**src/rtl/block_ctrl_pkg.sv**
```systemverilog
// Shared types for the per-block run controller: run-state encoding and
// the halt-blanking window at the start of execution.
package block_ctrl_pkg;

    typedef enum logic [2:0] {
        ST_IDLE      = 3'd0,
        ST_RESETTING = 3'd1,
        ST_LOADING   = 3'd2,
        ST_RUNNING   = 3'd3,
        ST_DRAINING  = 3'd4,
        ST_DONE      = 3'd5,
        ST_ERROR     = 3'd6
    } run_state_t;

    // The block buffers control one cycle in and one cycle out, so halted
    // is stale for this many cycles after execute rises.
    localparam int HALT_BLANK_CYCLES = 2;

    function automatic logic is_busy(input run_state_t s);
        return (s == ST_RESETTING) || (s == ST_LOADING) ||
               (s == ST_RUNNING)   || (s == ST_DRAINING);
    endfunction

endpackage

```
**src/rtl/quiescence_settle_counter.sv**
```systemverilog
// Counts consecutive cycles with level high; settled marks the cycle in
// which the run of highs reaches SETTLE_CYCLES (and every cycle after).
module quiescence_settle_counter #(
    parameter int SETTLE_CYCLES = 8
) (
    input  logic clock,
    input  logic reset,
    input  logic clear,
    input  logic level,
    output logic settled
);

    localparam int CW = $clog2(SETTLE_CYCLES + 1);

    logic [CW-1:0] count;

    assign settled = level && !clear && (count >= CW'(SETTLE_CYCLES - 1));

    always_ff @(posedge clock) begin
        if (reset || clear || !level)
            count <= '0;
        else if (count != CW'(SETTLE_CYCLES))
            count <= count + CW'(1);
    end

endmodule

```
**src/rtl/block_run_controller.sv**
```systemverilog
// Per-block run sequencer: reset -> program load -> execute -> drain, with
// a quiescence settle window, execution cycle counter and optional watchdog.
module block_run_controller
    import block_ctrl_pkg::*;
#(
    parameter int RESET_CYCLES   = 4,
    parameter int SETTLE_CYCLES  = 8,
    parameter int TIMEOUT_CYCLES = 0,
    parameter int COUNT_WIDTH    = 32
) (
    input  logic                   clock,
    input  logic                   reset,
    input  logic                   start,
    input  logic                   load_done,
    input  logic                   abort,
    input  logic                   block_halted,
    input  logic                   block_channels_quiescent,
    input  logic                   block_routers_quiescent,
    output logic                   block_reset,
    output logic                   block_enable,
    output logic                   block_execute,
    output run_state_t             state,
    output logic                   busy,
    output logic                   done,
    output logic                   timed_out,
    output logic [COUNT_WIDTH-1:0] cycle_count
);

    localparam int PW = $clog2(RESET_CYCLES + HALT_BLANK_CYCLES + 1);
    localparam int WW = (TIMEOUT_CYCLES > 0) ? $clog2(TIMEOUT_CYCLES + 1) : 1;

    run_state_t    next_state;
    logic [PW-1:0] phase_cnt;
    logic [WW-1:0] wd_cnt;
    logic          in_exec;
    logic          wd_expire;
    logic          settle_clear;
    logic          settle_level;
    logic          settled;

    assign in_exec      = (state == ST_RUNNING) || (state == ST_DRAINING);
    assign wd_expire    = (TIMEOUT_CYCLES > 0) && in_exec &&
                          (wd_cnt == WW'(TIMEOUT_CYCLES - 1));
    assign settle_clear = (state != ST_DRAINING);
    assign settle_level = block_halted && block_channels_quiescent &&
                          block_routers_quiescent;

    quiescence_settle_counter #(
        .SETTLE_CYCLES(SETTLE_CYCLES)
    ) u_settle (
        .clock  (clock),
        .reset  (reset),
        .clear  (settle_clear),
        .level  (settle_level),
        .settled(settled)
    );

    // Branch order within each state encodes abort > timeout > settle > halted/load_done.
    always_comb begin
        next_state = state;
        case (state)
            ST_IDLE:      if (start) next_state = ST_RESETTING;
            ST_RESETTING: begin
                if (abort)                                   next_state = ST_IDLE;
                else if (phase_cnt == PW'(RESET_CYCLES - 1)) next_state = ST_LOADING;
            end
            ST_LOADING: begin
                if (abort)          next_state = ST_IDLE;
                else if (load_done) next_state = ST_RUNNING;
            end
            ST_RUNNING: begin
                if (abort)          next_state = ST_IDLE;
                else if (wd_expire) next_state = ST_ERROR;
                else if (block_halted && phase_cnt >= PW'(HALT_BLANK_CYCLES))
                    next_state = ST_DRAINING;
            end
            ST_DRAINING: begin
                if (abort)          next_state = ST_IDLE;
                else if (wd_expire) next_state = ST_ERROR;
                else if (settled)   next_state = ST_DONE;
            end
            ST_DONE, ST_ERROR: if (start) next_state = ST_RESETTING;
            default:           next_state = ST_IDLE;
        endcase
    end

    always_ff @(posedge clock) begin
        if (reset) begin
            state         <= ST_IDLE;
            block_reset   <= 1'b1;
            block_enable  <= 1'b0;
            block_execute <= 1'b0;
            busy          <= 1'b0;
            done          <= 1'b0;
            timed_out     <= 1'b0;
            cycle_count   <= '0;
            phase_cnt     <= '0;
            wd_cnt        <= '0;
        end else begin
            state         <= next_state;
            block_reset   <= (next_state == ST_IDLE) || (next_state == ST_RESETTING);
            block_enable  <= (next_state != ST_IDLE) && (next_state != ST_RESETTING);
            block_execute <= (next_state == ST_RUNNING) || (next_state == ST_DRAINING);
            busy          <= is_busy(next_state);
            done          <= (next_state == ST_DONE);
            timed_out     <= (next_state == ST_ERROR);

            if (next_state != state)
                phase_cnt <= '0;
            else if (phase_cnt != '1)
                phase_cnt <= phase_cnt + PW'(1);

            // Counters restart with each run and freeze outside execution.
            if (next_state == ST_RESETTING && state != ST_RESETTING) begin
                cycle_count <= '0;
                wd_cnt      <= '0;
            end else if (in_exec) begin
                if (cycle_count != '1)
                    cycle_count <= cycle_count + COUNT_WIDTH'(1);
                if (TIMEOUT_CYCLES > 0)
                    wd_cnt <= wd_cnt + WW'(1);
            end
        end
    end

endmodule

```
**config.mk**
```make
export PLATFORM = asap7
export DESIGN_NAME = block_run_controller
export DESIGN_NICKNAME = d
export VERILOG_FILES = /design/src/rtl/block_ctrl_pkg.sv /design/src/rtl/quiescence_settle_counter.sv /design/src/rtl/block_run_controller.sv
export SDC_FILE = /design/constraint.sdc
export NUM_CORES = 1
export LEC_CHECK = 0
export ABC_AREA = 1
export BUFFER_PORTS_ARGS = -buffer_cell BUFx2_ASAP7_75t_R
export CORE_MARGIN = 0.5
export CORE_UTILIZATION = 25
export CORNER = WC
export CTS_BUF_LIST = BUFx8_ASAP7_75t_R
export DETAILED_ROUTE_END_ITERATION = 8
export PLACE_DENSITY_LB_ADDON = 0.2
export SYNTH_ARGS = -nofsm -noshare
export SYNTH_HDL_FRONTEND = slang
export SYNTH_SLANG_ARGS = --single-unit
```
**constraint.sdc**
```tcl
# times in ps, capacitances in fF
create_clock -name clock -period 860 [get_ports clock]
set_input_delay 129 -clock clock [delete_from_list [all_inputs] [get_ports clock]]
set_output_delay 129 -clock clock [all_outputs]
set_load 0.5 [all_outputs]
```
**asap7_excerpts/config.mk**
```make
# Some lines of asap7/config.mk
# The design's config.mk overrides what is set with ?=.
export DONT_USE_CELLS          = *x1p*_ASAP7* *xp*_ASAP7*
export DONT_USE_CELLS          += SDF* ICG*
export IO_PLACER_H             ?= M4
export IO_PLACER_V             ?= M5
export PLACE_DENSITY ?= 0.60
export MIN_ROUTING_LAYER       ?= M2
export MIN_CLK_ROUTING_LAYER   ?= M4
export MAX_ROUTING_LAYER       ?= M7
```
**asap7_excerpts/tech.lef**
```lef
# Some lines of asap7/lef/asap7_tech_1x_201209.lef
LAYER M1
  TYPE ROUTING ;
  DIRECTION VERTICAL ;
  PITCH 0.036 ;
  WIDTH 0.018 ;
END M1
LAYER M2
  TYPE ROUTING ;
  DIRECTION HORIZONTAL ;
  WIDTH 0.018 ;
  PITCH 0.045 0.036 ;
END M2
LAYER M3
  TYPE ROUTING ;
  DIRECTION VERTICAL ;
  PITCH 0.036 ;
  WIDTH 0.018 ;
END M3
LAYER M4
  TYPE ROUTING ;
  DIRECTION HORIZONTAL ;
  PITCH 0.048 ;
  WIDTH 0.024 ;
END M4
LAYER M5
  TYPE ROUTING ;
  DIRECTION VERTICAL ;
  PITCH 0.048 ;
  WIDTH 0.024 ;
END M5
LAYER M6
  TYPE ROUTING ;
  DIRECTION HORIZONTAL ;
  PITCH 0.064 ;
  WIDTH 0.032 ;
END M6
LAYER M7
  TYPE ROUTING ;
  DIRECTION VERTICAL ;
  PITCH 0.064 ;
  WIDTH 0.032 ;
  TYPE ROUTING ;
  DIRECTION VERTICAL ;
END M7
# Some lines of asap7/lef/asap7sc7p5t_28_R_1x_220121a.lef
SITE asap7sc7p5t
  CLASS CORE ;
  SIZE 0.054 BY 0.270 ;
END asap7sc7p5t
```
**asap7_excerpts/setRC.tcl**
```tcl
# Some lines of asap7/setRC.tcl
# kohm/um and fF/um, for estimates until the routed wires are extracted.
set_layer_rc -layer M2 -resistance 4.62311E-02 -capacitance 1.84542E-01
set_layer_rc -layer M3 -resistance 3.63251E-02 -capacitance 1.53955E-01
set_layer_rc -layer M4 -resistance 2.03083E-02 -capacitance 1.89434E-01
set_layer_rc -layer M5 -resistance 1.93005E-02 -capacitance 1.71593E-01
set_layer_rc -layer M6 -resistance 1.18619E-02 -capacitance 1.76146E-01
set_layer_rc -layer M7 -resistance 1.25311E-02 -capacitance 1.47030E-01
set_wire_rc -signal -resistance 3.23151E-02 -capacitance 1.73323E-01
set_wire_rc -clock -resistance 5.13971E-02 -capacitance 1.44549E-01
```
**asap7_excerpts/cells.lib**
```liberty
/* An excerpt, not the whole library; the values are those that the flow read. It holds, for a
   selection of cell families, the type with the most instances after synthesis of the first run.
   Some cells of the worst setup path after layout of the first run are included. Delay tables are
   given for some arcs of that path, cut to the rows and columns near its slews and loads. The other
   tables are samples, cut to their first index points. All files have the units and conditions of
   the first. Other cells, attributes and tables are omitted. */
/* asap7/lib/NLDM/asap7sc7p5t_AO_RVT_SS_nldm_211120.lib.gz */
library (asap7sc7p5t_AO_RVT_SS_nldm_211120) {
  delay_model : table_lookup;
  capacitive_load_unit (1,ff);
  leakage_power_unit : "1pW";
  time_unit : "1ps";
  voltage_unit : "1V";
  nom_temperature : 100;
  nom_voltage : 0.63;
  operating_conditions (PVT_0P63V_100C) {
    process : 1;
    temperature : 100;
    voltage : 0.63;
  }
  lu_table_template (delay_template_7x7_x1) {
    variable_1 : input_net_transition;
    variable_2 : total_output_net_capacitance;
  }
  cell (AOI21x1_ASAP7_75t_R) {
    area : 0.11664;
    pin (Y) {
      direction : output;
      function : "(!A1 * !B) + (!A2 * !B)";
      timing () {
        related_pin : "A2";
        timing_sense : negative_unate;
        timing_type : combinational;
        cell_rise (delay_template_7x7_x1) {
          index_1 ("10, 20, 40");
          index_2 ("11.52, 23.04");
          values ( \
            "84.7338, 157.555", \
            "87.3792, 160.26", \
            "92.5412, 165.263" \
          );
        }
      }
    }
    pin (A1) {
      direction : input;
      capacitance : 1.02945;
      rise_capacitance : 1.02081;
      fall_capacitance : 1.02945;
    }
    pin (A2) {
      direction : input;
      capacitance : 0.885352;
      rise_capacitance : 0.885352;
      fall_capacitance : 0.883103;
    }
    pin (B) {
      direction : input;
      capacitance : 1.06635;
      rise_capacitance : 1.06635;
      fall_capacitance : 1.06424;
    }
  }
}
/* asap7/lib/NLDM/asap7sc7p5t_INVBUF_RVT_SS_nldm_220122.lib.gz */
library (asap7sc7p5t_INVBUF_RVT_SS_nldm_211120) {
  cell (INVx1_ASAP7_75t_R) {
    area : 0.04374;
    leakage_power () {
      value : 707.158;
    }
    pin (Y) {
      direction : output;
      function : "!A";
    }
    pin (A) {
      direction : input;
      capacitance : 0.578766;
      rise_capacitance : 0.578766;
      fall_capacitance : 0.578112;
    }
  }
}
/* asap7/lib/NLDM/asap7sc7p5t_OA_RVT_SS_nldm_211120.lib.gz */
library (asap7sc7p5t_OA_RVT_SS_nldm_211120) {
  lu_table_template (delay_template_7x7_x1) {
    variable_1 : input_net_transition;
    variable_2 : total_output_net_capacitance;
  }
  cell (OAI21x1_ASAP7_75t_R) {
    area : 0.11664;
    pin (Y) {
      direction : output;
      function : "(!A1 * !A2) + (!B)";
      timing () {
        related_pin : "A2";
        timing_sense : negative_unate;
        timing_type : combinational;
        cell_fall (delay_template_7x7_x1) {
          index_1 ("40, 80, 160, 320");
          index_2 ("0.72, 1.44");
          values ( \
            "18.8855, 22.7291", \
            "24.6344, 29.6402", \
            "32.2809, 39.1273", \
            "42.4295, 51.7722" \
          );
        }
      }
    }
    pin (A1) {
      direction : input;
      capacitance : 1.02824;
      rise_capacitance : 1.02824;
      fall_capacitance : 1.01848;
    }
    pin (A2) {
      direction : input;
      capacitance : 0.874367;
      rise_capacitance : 0.874367;
      fall_capacitance : 0.872499;
    }
    pin (B) {
      direction : input;
      capacitance : 1.16756;
      rise_capacitance : 1.16664;
      fall_capacitance : 1.16756;
    }
  }
}
/* asap7/lib/NLDM/asap7sc7p5t_SEQ_RVT_SS_nldm_220123.lib */
library (asap7sc7p5t_SEQ_RVT_SS_nldm_220123) {
  power_lut_template (passive_power_template_7x1) {
    variable_1 : input_transition_time;
  }
  cell (DFFHQNx1_ASAP7_75t_R) {
    area : 0.2916;
    leakage_power () {
      value : 3148.24;
    }
    pin (QN) {
      direction : output;
      function : "IQN";
    }
    pin (CLK) {
      direction : input;
      capacitance : 0.446638;
      rise_capacitance : 0.446567;
      fall_capacitance : 0.446638;
      internal_power () {
        when : "(!D * !QN)";
        fall_power (passive_power_template_7x1) {
          index_1 ("5, 10, 20");
          values ( \
            "0.451302, 0.449199, 0.445102" \
          );
        }
      }
    }
    pin (D) {
      direction : input;
      capacitance : 0.524726;
      rise_capacitance : 0.524726;
      fall_capacitance : 0.518657;
    }
    ff (IQN,IQNN) {
      clocked_on : "CLK";
      next_state : "!D";
    }
  }
}
/* asap7/lib/NLDM/asap7sc7p5t_SIMPLE_RVT_SS_nldm_211120.lib.gz */
library (asap7sc7p5t_SIMPLE_RVT_SS_nldm_211120) {
  lu_table_template (delay_template_7x7_x1) {
    variable_1 : input_net_transition;
    variable_2 : total_output_net_capacitance;
  }
  power_lut_template (power_template_7x7_x1) {
    variable_1 : input_transition_time;
    variable_2 : total_output_net_capacitance;
  }
  cell (NAND2x1_ASAP7_75t_R) {
    area : 0.08748;
    leakage_power () {
      value : 1019.9;
    }
    pin (Y) {
      direction : output;
      function : "(!A) + (!B)";
      internal_power () {
        related_pin : "B";
        rise_power (power_template_7x7_x1) {
          index_1 ("5, 10, 20");
          index_2 ("0.72, 1.44");
          values ( \
            "0.154834, 0.159677", \
            "0.148475, 0.154539", \
            "0.143537, 0.146808" \
          );
        }
      }
    }
    pin (A) {
      direction : input;
      capacitance : 0.924899;
      rise_capacitance : 0.924899;
      fall_capacitance : 0.89242;
    }
    pin (B) {
      direction : input;
      capacitance : 0.924444;
      rise_capacitance : 0.924352;
      fall_capacitance : 0.924444;
    }
  }
  cell (NAND3x2_ASAP7_75t_R) {
    area : 0.2916;
    pin (Y) {
      direction : output;
      function : "(!A) + (!B) + (!C)";
      timing () {
        related_pin : "A";
        timing_sense : negative_unate;
        timing_type : combinational;
        cell_rise (delay_template_7x7_x1) {
          index_1 ("40, 80");
          index_2 ("2.88, 5.76, 11.52");
          values ( \
            "31.8932, 41.5357, 60.6683", \
            "42.4846, 55.3543, 75.2218" \
          );
        }
      }
    }
    pin (A) {
      direction : input;
      capacitance : 2.46724;
      rise_capacitance : 2.46419;
      fall_capacitance : 2.46724;
    }
    pin (B) {
      direction : input;
      capacitance : 2.40927;
      rise_capacitance : 2.40927;
      fall_capacitance : 2.32231;
    }
    pin (C) {
      direction : input;
      capacitance : 2.20627;
      rise_capacitance : 2.20627;
      fall_capacitance : 2.10353;
    }
  }
  cell (NOR2x1_ASAP7_75t_R) {
    area : 0.08748;
    leakage_power () {
      value : 1352.53;
    }
    pin (Y) {
      direction : output;
      function : "(!A * !B)";
    }
    pin (A) {
      direction : input;
      capacitance : 0.940205;
      rise_capacitance : 0.913092;
      fall_capacitance : 0.940205;
    }
    pin (B) {
      direction : input;
      capacitance : 0.955654;
      rise_capacitance : 0.955654;
      fall_capacitance : 0.953931;
    }
  }
  cell (NOR2x2_ASAP7_75t_R) {
    area : 0.1458;
    pin (Y) {
      direction : output;
      function : "(!A * !B)";
      timing () {
        related_pin : "B";
        timing_sense : negative_unate;
        timing_type : combinational;
        cell_fall (delay_template_7x7_x1) {
          index_1 ("40, 80, 160");
          index_2 ("2.88, 5.76, 11.52");
          values ( \
            "25.9905, 34.0992, 48.1849", \
            "35.3628, 46.5631, 63.4651", \
            "48.7032, 64.3616, 87.7314" \
          );
        }
      }
    }
    pin (A) {
      direction : input;
      capacitance : 1.81013;
      rise_capacitance : 1.75854;
      fall_capacitance : 1.81013;
    }
    pin (B) {
      direction : input;
      capacitance : 1.92722;
      rise_capacitance : 1.92722;
      fall_capacitance : 1.9247;
    }
  }
}
```
# Word-level counts from Yosys, hierarchy flattened
# Cells that the tools add are included.
totals:
  latchBits: 0
  elab_cells: 69
  regBits: 48
  romBits: 0
  mem_count: 0
  mem_bits_rw: 0
classes:
  n_div: 0
  n_mul: 0
  bitwise: 0
  n_reduce_logical: 24
  muxes: 10
  eq_ne: 20
  add_sub_neg: 3
  n_lt_le_gt_ge: 2
  n_shift: 0
op_table:
  columns: ["operator", "count"]
  rows:
  - ["32-bit by 1-bit adder with 32-bit output, second input constant", 1]
  - ["32-bit inequality test, second input constant", 1]
  - ["3-bit 2-to-1 mux", 9]
  - ["3-bit equality test, second input constant", 6]
  - ["3-bit by 2-bit equality test with 1-bit output, second input constant", 5]
  - ["3-bit case mux with 5 select lines", 1]
  - ["1-bit logical OR", 8]
  - ["1-bit logical AND", 7]
  - ["3-bit by 1-bit equality test with 1-bit output, second input constant", 2]
  - ["3-bit zero test", 2]
  - ["3-bit by 1-bit inequality test with 1-bit output, second input constant", 2]
  - ["3-bit inequality test, second input constant", 2]
  - ["4-bit by 1-bit adder with 4-bit output, second input constant", 1]
  - ["4-bit by 3-bit >= comparator with 1-bit output, second input constant", 1]
  - ["4-bit inequality test, second input constant", 1]
  - ["2-bit OR reduction", 2]
  - ["3-bit by 1-bit adder with 3-bit output, second input constant", 1]
  - ["3-bit by 2-bit >= comparator with 1-bit output, second input constant", 1]
  - ["3-bit inequality test", 1]
  - ["3-bit nonzero test", 1]
  - ["3-bit OR reduction", 1]
  - ["1-bit zero test", 2]
  - ["2-bit AND reduction", 1]

# Longest topological paths before layout
# Gate-level depths: netlist of the first run.
depth:
  depth_word: 11
  ltp_mapped: 13
  ltp_nobuf: 10

# By module
# Synthesis of the first run repeated with hierarchy kept, for this count alone.
hier_totals:
  hier_cells: 407
  area_unflattened_um2: 48.624
by_module_without_submodules:
  columns: ["module", "instances", "cells_per_inst", "area_per_inst_um2", "seq_area_each_um2"]
  rows:
  - ["block_run_controller", 1, 379, 45.008, 12.830]
  - ["quiescence_settle_counter", 1, 28, 3.616, 1.166]

# Worst setup path after synthesis of the first run
# Ideal clock, no wire load.
synth_timing:
  path_type: "register to register"
  from: "register cycle_count[9]"
  to: "register cycle_count[12]"
  slack_ps: 377.3
  stages_incl_launch_ff: 10
  setup_ps: 30.0
  n_path_buf: 1
  t_arrival_ps: 452.7
  period_less_slack_ps: 482.7
  required_ps: 830.0
  path_cell_list: "DFFHQNx1 > NOR2x1 > NAND2x2 > NOR3x2 > NAND3x2 > NOR2x2 > AOI21x1 > BUFx6f > OAI21x1 > AOI21x1"
synth_via:
  elab_chain_cells: 2
synth_lines:
  columns: ["item", "line_no", "text"]
  rows:
  - ["from (decl)", "block_run_controller.sv:26", "output logic [COUNT_WIDTH-1:0] cycle_count"]
  - ["from (signal assigned)", "block_run_controller.sv:119", "cycle_count <= cycle_count + COUNT_WIDTH'(1);"]
  - ["parallel branches: the longest is 2 deep, another holds 32-bit by 1-bit adder with 32-bit output", null, null]
# Several ways; the timed one is not identified.
# A chain may end at the register's enable or synchronous reset.

# Worst setup path after layout of the first run
layout_timing:
  from: "register cycle_count[9]"
  to: "register cycle_count[26]"
# The elaborated chain is that of the path after synthesis.

# The excerpt's cells in the synthesized netlist of the first run
synth_cell_usage:
  columns: ["cell", "count", "total_area_um2"]
  rows:
  - ["NAND2x1", 78, 6.823]
  - ["NOR2x1", 49, 4.287]
  - ["DFFHQNx1", 48, 13.997]
  - ["INVx1", 48, 2.100]
  - ["AOI21x1", 40, 4.666]
  - ["OAI21x1", 19, 2.216]
  - ["NOR2x2", 7, 1.021]
  - ["NAND3x2", 2, 0.583]
  - ["types not in the excerpt (22)", 102, 12.160]
  - ["all cells", 393, 47.852]

# Cell delays on the worst setup path of the routed design of the first run
# Extracted parasitics: loads include the wires, and delays are computed at the effective capacitance, not at the whole load.
layout_launch:
  path_type: "register to register"
  launch_clock_arrival_ps: 70.4
layout_arcs:
  columns: ["cell", "pins", "edge_in_out", "input_wire_delay_ps", "in_slew_ps", "fanout", "load_fF", "arc_delay_ps"]
  rows:
  - ["DFFHQNx1", "CLK->QN", "rise->rise", 0.0, 27.6, 5, 4.94, 111.8]
  - ["NOR2x1", "A->Y", "rise->fall", 0.7, 89.6, 2, 3.39, 54.3]
  - ["NAND2x2", "B->Y", "fall->rise", 0.6, 57.9, 2, 4.36, 39.8]
  - ["NOR3x2", "B->Y", "rise->fall", 0.3, 50.3, 5, 6.33, 43.3]
  - ["NAND3x2", "A->Y", "fall->rise", 0.4, 53.0, 3, 4.28, 40.3]
  - ["NOR2x2", "B->Y", "rise->fall", 0.4, 56.9, 4, 4.06, 33.5]
  - ["AOI21x1", "A2->Y", "fall->rise", 0.7, 35.7, 14, 16.20, 119.2]
  - ["BUFx3", "A->Y", "rise->rise", 2.0, 249.1, 13, 14.33, 97.1]
  - ["OAI21x1", "A2->Y", "rise->fall", 2.4, 80.8, 1, 1.32, 28.9]
  - ["NOR2x1", "B->Y", "fall->rise", 0.1, 56.2, 1, 0.65, 21.8]
layout_path_end:
  t_arrival_ps: 668.1
  required_ps: 910.9
  slack_ps: 242.8

==> impl_metrics.json, run 1 <==
{
  "outcome": "completed",
  "pre_cts_slack_ps": 232.9,
  "slew_headroom_pct": 22.13,
  "dieArea_sq_um": 220.0,
  "first_pass_iters": 2,
  "wirelength_um": 886,
  "yosys_warnings": 1,
  "wl_per_cell_um": 1.638,
  "drt-m2-wl_um": 380,
  "r2r-start": "cycle_count[9]",
  "grt_pass1_vias": 2996,
  "drc": 0,
  "period_share_pct": 71.77,
  "slew_viol_final": 0,
  "async_flop_share_pct": 0,
  "nNetsFinal": 446,
  "mappedNetlistNets": 401,
  "root_buffer": "BUFx8",
  "fp.dieH_um": 14.83,
  "port_buffers": 48,
  "ant_nets": 0,
  "grt-ovfl-total": 0,
  "tightest_slew_ps": 249.2,
  "crit_fanout": 14,
  "postCtsSetupRepairBufs": 0,
  "vias_per_cell": 5.634,
  "die_w_um": 14.83,
  "ys_ff_latch": 48,
  "arrival_ps": 668,
  "clock_latency_ps": 71,
  "p_leak_nw": 652.7,
  "diodes": 0,
  "min_period_ps": 617.2,
  "synth.most_common_cell": "NAND2x1",
  "path_buf_inv": 1,
  "endpoint_kind": "flip-flop",
  "hold_viol": 0,
  "cpMostUsedCell": "NOR2x1",
  "grt_max_degree": 24,
  "fin_worst_skew_ps": 4.385,
  "gp_congestion": 0.5113,
  "core.rowCount": 51,
  "grt_pass1_wl_um": 1454,
  "startpoint_type": "flip-flop",
  "postCtsHoldBufs": 0,
  "cts_resized": 0,
  "cp-startpoint": "cycle_count[9]",
  "post_synth_most_frequent_cells": "78 x NAND2x1, 49 x NOR2x1, 48 x DFFHQNx1, 48 x INVx1, 40 x AOI21x1",
  "start_util_pct": 25.24,
  "critPathSlowestCell": "AOI21x1",
  "cts_tree": "done",
  "gr-usage-all-layers_pct": 5.157,
  "setup_viol": 0,
  "yosysSeqAreaShare_pct": 29.25,
  "crit_chain": "NOR2x1 > NAND2x2 > NOR3x2 > NAND3x2 > NOR2x2 > AOI21x1 > BUFx3 > OAI21x1 > NOR2x1",
  "cap_viol_max_count": 0,
  "rsz0062_at_grt": "no",
  "clock-sinks": 48,
  "required_ps": 911,
  "m4WireLength_um": 43,
  "critical_path.top_delay_family": "simple AND/OR/NAND/NOR gates",
  "hp-class": "in2reg",
  "yosys.area.top_type": "DFFHQNx1",
  "syn2layout_area_growth_pct": 12.52,
  "hpwl_um": 695.6,
  "finalSetupTns_ps": 0,
  "dr_total_vias": 3048,
  "htreeDepth": 2,
  "syn_area_per_cell_sq_um": 0.1218,
  "drt_iter0_drc": 50,
  "fillers": 846,
  "p_per_area_mw_per_mm2": 1791,
  "netlist_area_sq_um": 47.85,
  "fin_total_pwr_mw": 0.09643,
  "ys_types": 30,
  "max_stage_delay_ps": 119,
  "hold_start": "reset",
  "io_pins": 49,
  "clk_path_buf_depth": 2,
  "path_class": "reg2reg",
  "synth_ff_type": "DFFHQNx1",
  "max-vdd-ir-drop_mv": 0.6255,
  "fin_ws_ps": 242.8,
  "cts.clk_slew.worst_paths_ps": 28,
  "wl_m3_um": 439,
  "yosys.area.top_type_share_pct": 29.25,
  "core-area_sq_um": 189.6,
  "synthCells": 393,
  "fmax_mhz": 1620,
  "synth.area.top_cells": "DFFHQNx1 29%, NAND2x1 14%, AOI21x1 9.8%",
  "cts_buffers": 5,
  "final_layout_size_suffix_gt1_share_pct": 28.47
}
[layout by cell type (no fill, tap or decap), types with 4 or more instances in the layout]
cell type | netlist | routed
NAND2x1 | 78 | 78
INVx1 | 48 | 49
NOR2x1 | 49 | 49
DFFHQNx1 | 48 | 48
BUFx2 | 3 | 48
AOI21x1 | 40 | 40
XOR2x2 | 20 | 20
OAI21x1 | 19 | 19
INVx2 | 14 | 15
AND2x2 | 11 | 11
AND3x1 | 11 | 11
NOR2x2 | 7 | 7
NAND2x2 | 6 | 6
NOR3x1 | 6 | 6
BUFx8 | 0 | 5
NAND3x1 | 4 | 4
AO21x1 | 4 | 4
[area by class of cell]
type / count / area, sq um / share of cell area (%)
clock buffer: 5 / 0.8748 / 1.625
clock inverter: 3 / 0.1750 / 0.3249
inverter: 65 / 3.208 / 5.957
multi-input combinational: 268 / 28.94 / 53.75
sequential: 48 / 14.00 / 26.00
tap: 102 / 2.974 / 5.524
timing repair buffer: 50 / 3.674 / 6.824
[stage by stage]
stage                     utilization (%)  hold slack, ps  cells  cell area, sq um
after CTS                           28.40           90.43    541             53.84
after global routing                28.40           91.67    541             53.84
final                               28.40           92.76    541             53.84
after floorplan                         -           95.13    393             47.85
after global placement              27.84           97.83    533             52.79
after detailed placement            27.84           98.20    533             52.79
[metal layers]
metal  up-vias  share of wire (%)  track usage [%]
M7           -                  0                0
M6           0                  0                0
M5           0                2.5            1.632
M4          29                4.9            1.695
M3          94                 50            10.15
M2        1634                 43            11.61
M1        1291                  -                -
[final timing paths]
| path | cells after the start | slack [ps] | end |
|---|---|---|---|
| min reg2reg | 1 | 99 | u_settle.count[0] |
| min | 2 | 93 | busy |
| max | 9 | 243 | cycle_count[26] |
| max reg2reg | 9 | 243 | cycle_count[26] |
[state kept, by name (all words and copies together) (netlist names)]
register / flops
cycle_count: 32
u_settle.count: 4
phase_cnt: 3
state: 3
block_enable: 1
block_execute: 1
block_reset: 1
busy: 1
done: 1
timed_out: 1
[power breakdown]
part / switching [mW] / internal (mW)
Combinational: 0.00519 / 0.00298
Sequential: 0.000733 / 0.0527
Clock: 0.0178 / 0.0163
[cell families (layout without fill, tap and decap cells)]
group | Yosys count | count (layout) | synth area share, %
simple gates | 181 | 181 | 37.63
buf+inv | 77 | 123 | 10.27
compound gates | 67 | 67 | 16.15
flops | 48 | 48 | 29.25
xor+xnor | 20 | 20 | 6.703
Power figures use the tool's default switching activity.
==> run 2: changes to the inputs <==
==> constraint.sdc (replaced) <==
# times in ps, capacitances in fF
create_clock -name clock -period 570 [get_ports clock]
set_input_delay 85.5 -clock clock [delete_from_list [all_inputs] [get_ports clock]]
set_output_delay 85.5 -clock clock [all_outputs]
set_load 0.5 [all_outputs]
==> impl_metrics.json, run 2 (same netlist as run 1, synthesis figures left out) <==
{
  "wirelength_um": 876,
  "cts_resized": 0,
  "largest_register": "cycle_count",
  "clock_latency_ps": 70,
  "slew_headroom_pct": 55.13,
  "grt_pass1_vias": 3058,
  "final_layout_size_suffix_gt1_share_pct": 29.35,
  "combPwrFrac_pct": 8.8,
  "cap_viol_max_count": 0,
  "p_per_area_mw_per_mm2": 2790,
  "hpwl_um": 695.5,
  "fin_worst_skew_ps": 3.263,
  "fp.dieH_um": 14.83,
  "grt_util_m4_pct": 1.712,
  "arrival_ps": 570,
  "io_pins": 49,
  "gp_congestion": 0.5026,
  "grt_max_degree": 27,
  "cts_buffers": 5,
  "max-vdd-ir-drop_mv": 1.095,
  "dr_total_vias": 3042,
  "fmax_mhz": 1908,
  "die_w_um": 14.83,
  "p_seq_share_pct": 52.9,
  "dieArea_sq_um": 220.0,
  "hold_viol": 0,
  "postCtsHoldBufs": 0,
  "core.rowCount": 51,
  "root_buffer": "BUFx8",
  "p_clk_share_pct": 38.3,
  "vias_per_cell": 5.582,
  "postCtsSetupRepairBufs": 0,
  "fin_hold_ws_ps": 47.16,
  "wl_per_cell_um": 1.607,
  "drc": 0,
  "cts_tree": "done",
  "setup_viol": 0,
  "crit_fanout": 8,
  "port_buffers": 48,
  "path_class": "reg2reg",
  "endpoint_kind": "flip-flop",
  "min_period_ps": 524.1,
  "clock-sinks": 48,
  "clk_path_buf_depth": 2,
  "fillers": 918,
  "startpoint_type": "flip-flop",
  "switchingPower_mw": 0.03458,
  "slew_viol_final": 0,
  "ant_nets": 0,
  "p_int_mw": 0.1168,
  "drt_iter0_drc": 63,
  "final_cell_mix": "78 x NAND2x1, 51 x BUFx2, 49 x NOR2x1",
  "htreeDepth": 2,
  "syn2layout_area_growth_pct": 13.89,
  "p_leak_nw": 669.7,
  "gr-usage-all-layers_pct": 5.095,
  "period_share_pct": 91.95,
  "core-area_sq_um": 189.6,
  "largest_reg_flops": 32,
  "nNetsFinal": 451,
  "final_common_cell": "NAND2x1",
  "globalRoute.busiestLayer": "M2",
  "finalSetupTns_ps": 0,
  "first_pass_iters": 4,
  "start_util_pct": 25.24,
  "switching_share_pct": 22.74,
  "largest_registers": "cycle_count x32, u_settle.count x4",
  "grt-ovfl-total": 0,
  "rsz0062_at_grt": "no",
  "grt_pass1_wl_um": 1443,
  "cts.clk_slew.worst_paths_ps": 26,
  "outcome": "completed",
  "tightest_slew_ps": 143.6,
  "hp-class": "in2reg",
  "required_ps": 616,
  "grt.m3_usage_pct": 10.53,
  "m2_usage_pct": 11.02,
  "diodes": 0
}
run 2: final cells by class:
cell class	count	area, sq um	area share [%]
repair buffers	55	4.155	7.624
multi-input cells	268	28.94	53.10
inverters	65	3.208	5.886
clock buffers	7	1.225	2.247
flip-flops and latches	48	14.00	25.68
well taps	102	2.974	5.457
run 2: per-stage QoR:
stage	setup WS, ps	total power [mW]	util, %	instances	cell area [sq um]
2_1_floorplan	87.32	0.09636	-	393	47.85
3_3_place_gp	48.73	0.09688	28.10	538	53.28
3_5_place_dp	43.16	0.09688	28.10	538	53.28
4_1_cts	42.74	0.1542	28.74	545	54.50
5_1_grt	16.67	0.1572	28.74	545	54.50
6_report	45.90	0.1521	28.74	545	54.50
run 2: worst max-delay path: stages (launching register included):
cell      delay [ps]
DFFHQNx1         108
NOR2x2            37
NAND2x1           21
NOR2x1            43
NAND3x2           39
NOR2x2            40
NAND2x2           22
OAI21x1           70
BUFx3             73
NAND2x1           23
AOI21x1           19
run 2: power by group through the flow:
stage / Combinational (mW) / Clock [mW] / Sequential [mW]
6_report: 0.0134 / 0.0582 / 0.0805
5_1_grt: 0.0142 / 0.0625 / 0.0804
4_1_cts: 0.0137 / 0.0601 / 0.0805
3_5_place_dp: 0.0136 / 0 / 0.0833
3_3_place_gp: 0.0136 / 0 / 0.0833
2_1_floorplan: 0.0133 / 0 / 0.0831
run 2: worst paths after layout:
| check | start | endpoint | slack, ps | cells after the start |
|---|---|---|---|---|
| worst max-delay path | cycle_count[12] | cycle_count[24] | 46 | 10 |
| worst min-delay path | reset | busy | 47 | 2 |
| worst max register to register | cycle_count[12] | cycle_count[24] | 46 | 10 |
| worst min register to register | u_settle.count[0] | u_settle.count[0] | 100 | 1 |
run 2: metal layers:
layer	share of wire [%]	vias up	wire (um)
M1	-	1300	-
M2	43	1616	376
M3	50	97	439
M4	4.6	29	40
M5	2.3	0	20
M6	0	0	0
M7	0	-	0
==> run 3: changes to the inputs <==
--- a/config.mk
+++ b/config.mk
@@ -6,7 +6,8 @@
 export NUM_CORES = 1
 export LEC_CHECK = 0
 export ABC_AREA = 1
-export BUFFER_PORTS_ARGS = -buffer_cell BUFx2_ASAP7_75t_R
+export BUFFER_PORTS_ARGS = -buffer_cell BUFx3_ASAP7_75t_R
+export CORE_ASPECT_RATIO = 1.2
 export CORE_MARGIN = 0.5
 export CORE_UTILIZATION = 25
 export CORNER = WC
==> constraint.sdc (replaced) <==
# times in ps, capacitances in fF
create_clock -name clock -period 620 [get_ports clock]
set_input_delay 93 -clock clock [delete_from_list [all_inputs] [get_ports clock]]
set_output_delay 93 -clock clock [all_outputs]
set_load 0.5 [all_outputs]
==> impl_metrics.json, run 3 (same netlist as run 1, synthesis figures left out) <==
{
  "dr_total_vias": 3018,
  "start_util_pct": 25.61,
  "finalSetupTns_ps": 0,
  "core.rowCount": 55,
  "hp-class": "in2reg",
  "p_per_area_mw_per_mm2": 2493,
  "cts_tree": "done",
  "hold_viol": 0,
  "wirelength_um": 904,
  "final_cell_mix": "78 x NAND2x1, 50 x INVx1, 49 x NOR2x1",
  "grt_max_degree": 27,
  "cts_resized": 0,
  "gp_congestion": 0.5132,
  "drc": 0,
  "nNetsFinal": 448,
  "arrival_ps": 581,
  "largest_registers": "cycle_count x32, u_settle.count x4",
  "ant_nets": 0,
  "switching_share_pct": 23.79,
  "drt_iter0_drc": 47,
  "wl_m3_um": 483,
  "grt_pass1_wl_um": 1480,
  "largest_register": "cycle_count",
  "setup_viol": 0,
  "rsz0062_at_grt": "no",
  "wl_per_cell_um": 1.641,
  "fmax_mhz": 1890,
  "die_w_um": 13.63,
  "io_pins": 49,
  "postCtsHoldBufs": 0,
  "p_leak_nw": 706.2,
  "root_buffer": "BUFx8",
  "grt-ovfl-total": 0,
  "first_pass_iters": 2,
  "cap_viol_max_count": 0,
  "cts_buffers": 5,
  "period_share_pct": 85.35,
  "required_ps": 671,
  "core-area_sq_um": 186.8,
  "crit_fanout": 9,
  "clk_path_buf_depth": 2,
  "postCtsSetupRepairBufs": 0,
  "port_buffers": 48,
  "diodes": 0,
  "drt-m2-wl_um": 351,
  "syn2layout_area_growth_pct": 14.99,
  "fin_ws_ps": 90.81,
  "tightest_slew_ps": 132.9,
  "final_common_cell": "NAND2x1",
  "final_layout_size_suffix_gt1_share_pct": 28.57,
  "p_int_mw": 0.1038,
  "grt_pass1_vias": 3132,
  "path_class": "reg2reg",
  "fp.dieH_um": 16.16,
  "p_clk_share_pct": 36.8,
  "outcome": "completed",
  "endpoint_kind": "flip-flop",
  "slew_viol_final": 0,
  "min_period_ps": 529.2,
  "pre_cts_slack_ps": 86.77,
  "htreeDepth": 2,
  "gr-usage-all-layers_pct": 5.387,
  "combPwrFrac_pct": 9.1,
  "cts.clk_slew.worst_paths_ps": 25,
  "clock-sinks": 48,
  "fin_worst_skew_ps": 3.442,
  "slew_headroom_pct": 58.46,
  "p_seq_share_pct": 54.1,
  "routed.top_layer": "M5",
  "dieArea_sq_um": 220.2,
  "reg2reg_depth": 10,
  "switchingPower_mw": 0.03264,
  "max-vdd-ir-drop_mv": 0.8526,
  "largest_reg_flops": 32,
  "min_path_cells": 2,
  "clock_latency_ps": 71,
  "hpwl_um": 710.4,
  "vias_per_cell": 5.477,
  "m4WireLength_um": 42,
  "startpoint_type": "flip-flop"
}
run 3: changes by cell type in the layout (fill, tap and decap cells not counted), sizes merged:
cell | before | now
INV | 65 | 67
BUF | 62 | 58
run 3: power groups by stage:
stage / clock [mW] / combinational, mW / sequential, mW
global route: 0.0541 / 0.0131 / 0.0742
global placement: 0 / 0.0126 / 0.0768
detailed placement: 0 / 0.0125 / 0.0768
floorplan: 0 / 0.0123 / 0.0764
finish: 0.0505 / 0.0124 / 0.0742
CTS: 0.0522 / 0.0126 / 0.0742
run 3: cell type report:
type | instances | area, sq um
multi-input cells | 268 | 28.94
well taps | 110 | 3.208
clock inverters | 2 | 0.08748
flip-flops and latches | 48 | 14.00
inverters | 65 | 3.208
fillers | 892 | 131.8
repair buffers | 52 | 4.534
clock buffers | 6 | 1.050
run 3: routing by layer:
| metal | vias up | global-route usage [%] |
|---|---|---|
| M1 | 1295 | - |
| M2 | 1597 | 11.10 |
| M3 | 93 | 11.65 |
| M4 | 33 | 1.530 |
| M5 | 0 | 1.730 |
| M6 | 0 | 0 |
| M7 | - | 0 |
run 3: worst max-delay path, stage by stage (launching register included):
cell and delay (ps):
DFFHQNx1 127, NAND2x1 55, NOR2x1 42, NAND2x1 51, OAI21x1 25, OAI21x1 20
AOI21x1 24, AOI21x1 40, BUFx2 74, OAI21x1 32, NOR2x1 18
run 3: path summary, 6_finish.rpt:
check               startpoint                end  slack, ps
max reg2reg           state[0]    cycle_count[29]         91
min reg2reg  u_settle.count[2]  u_settle.count[2]         98
max                   state[0]    cycle_count[29]         91
min                      reset               busy         48
run 3: stage by stage:
step	cell area (sq um)	hold slack (ps)	utilization (%)	std cells	total power, mW
after floorplan	47.85	95.13	-	393	0.08863
after global placement	53.89	97.70	28.84	543	0.08938
after detailed placement	53.89	97.95	28.84	543	0.08938
after CTS	55.02	46.69	29.45	551	0.1390
after global routing	55.02	48.14	29.45	551	0.1414
final	55.02	47.73	29.45	551	0.1372
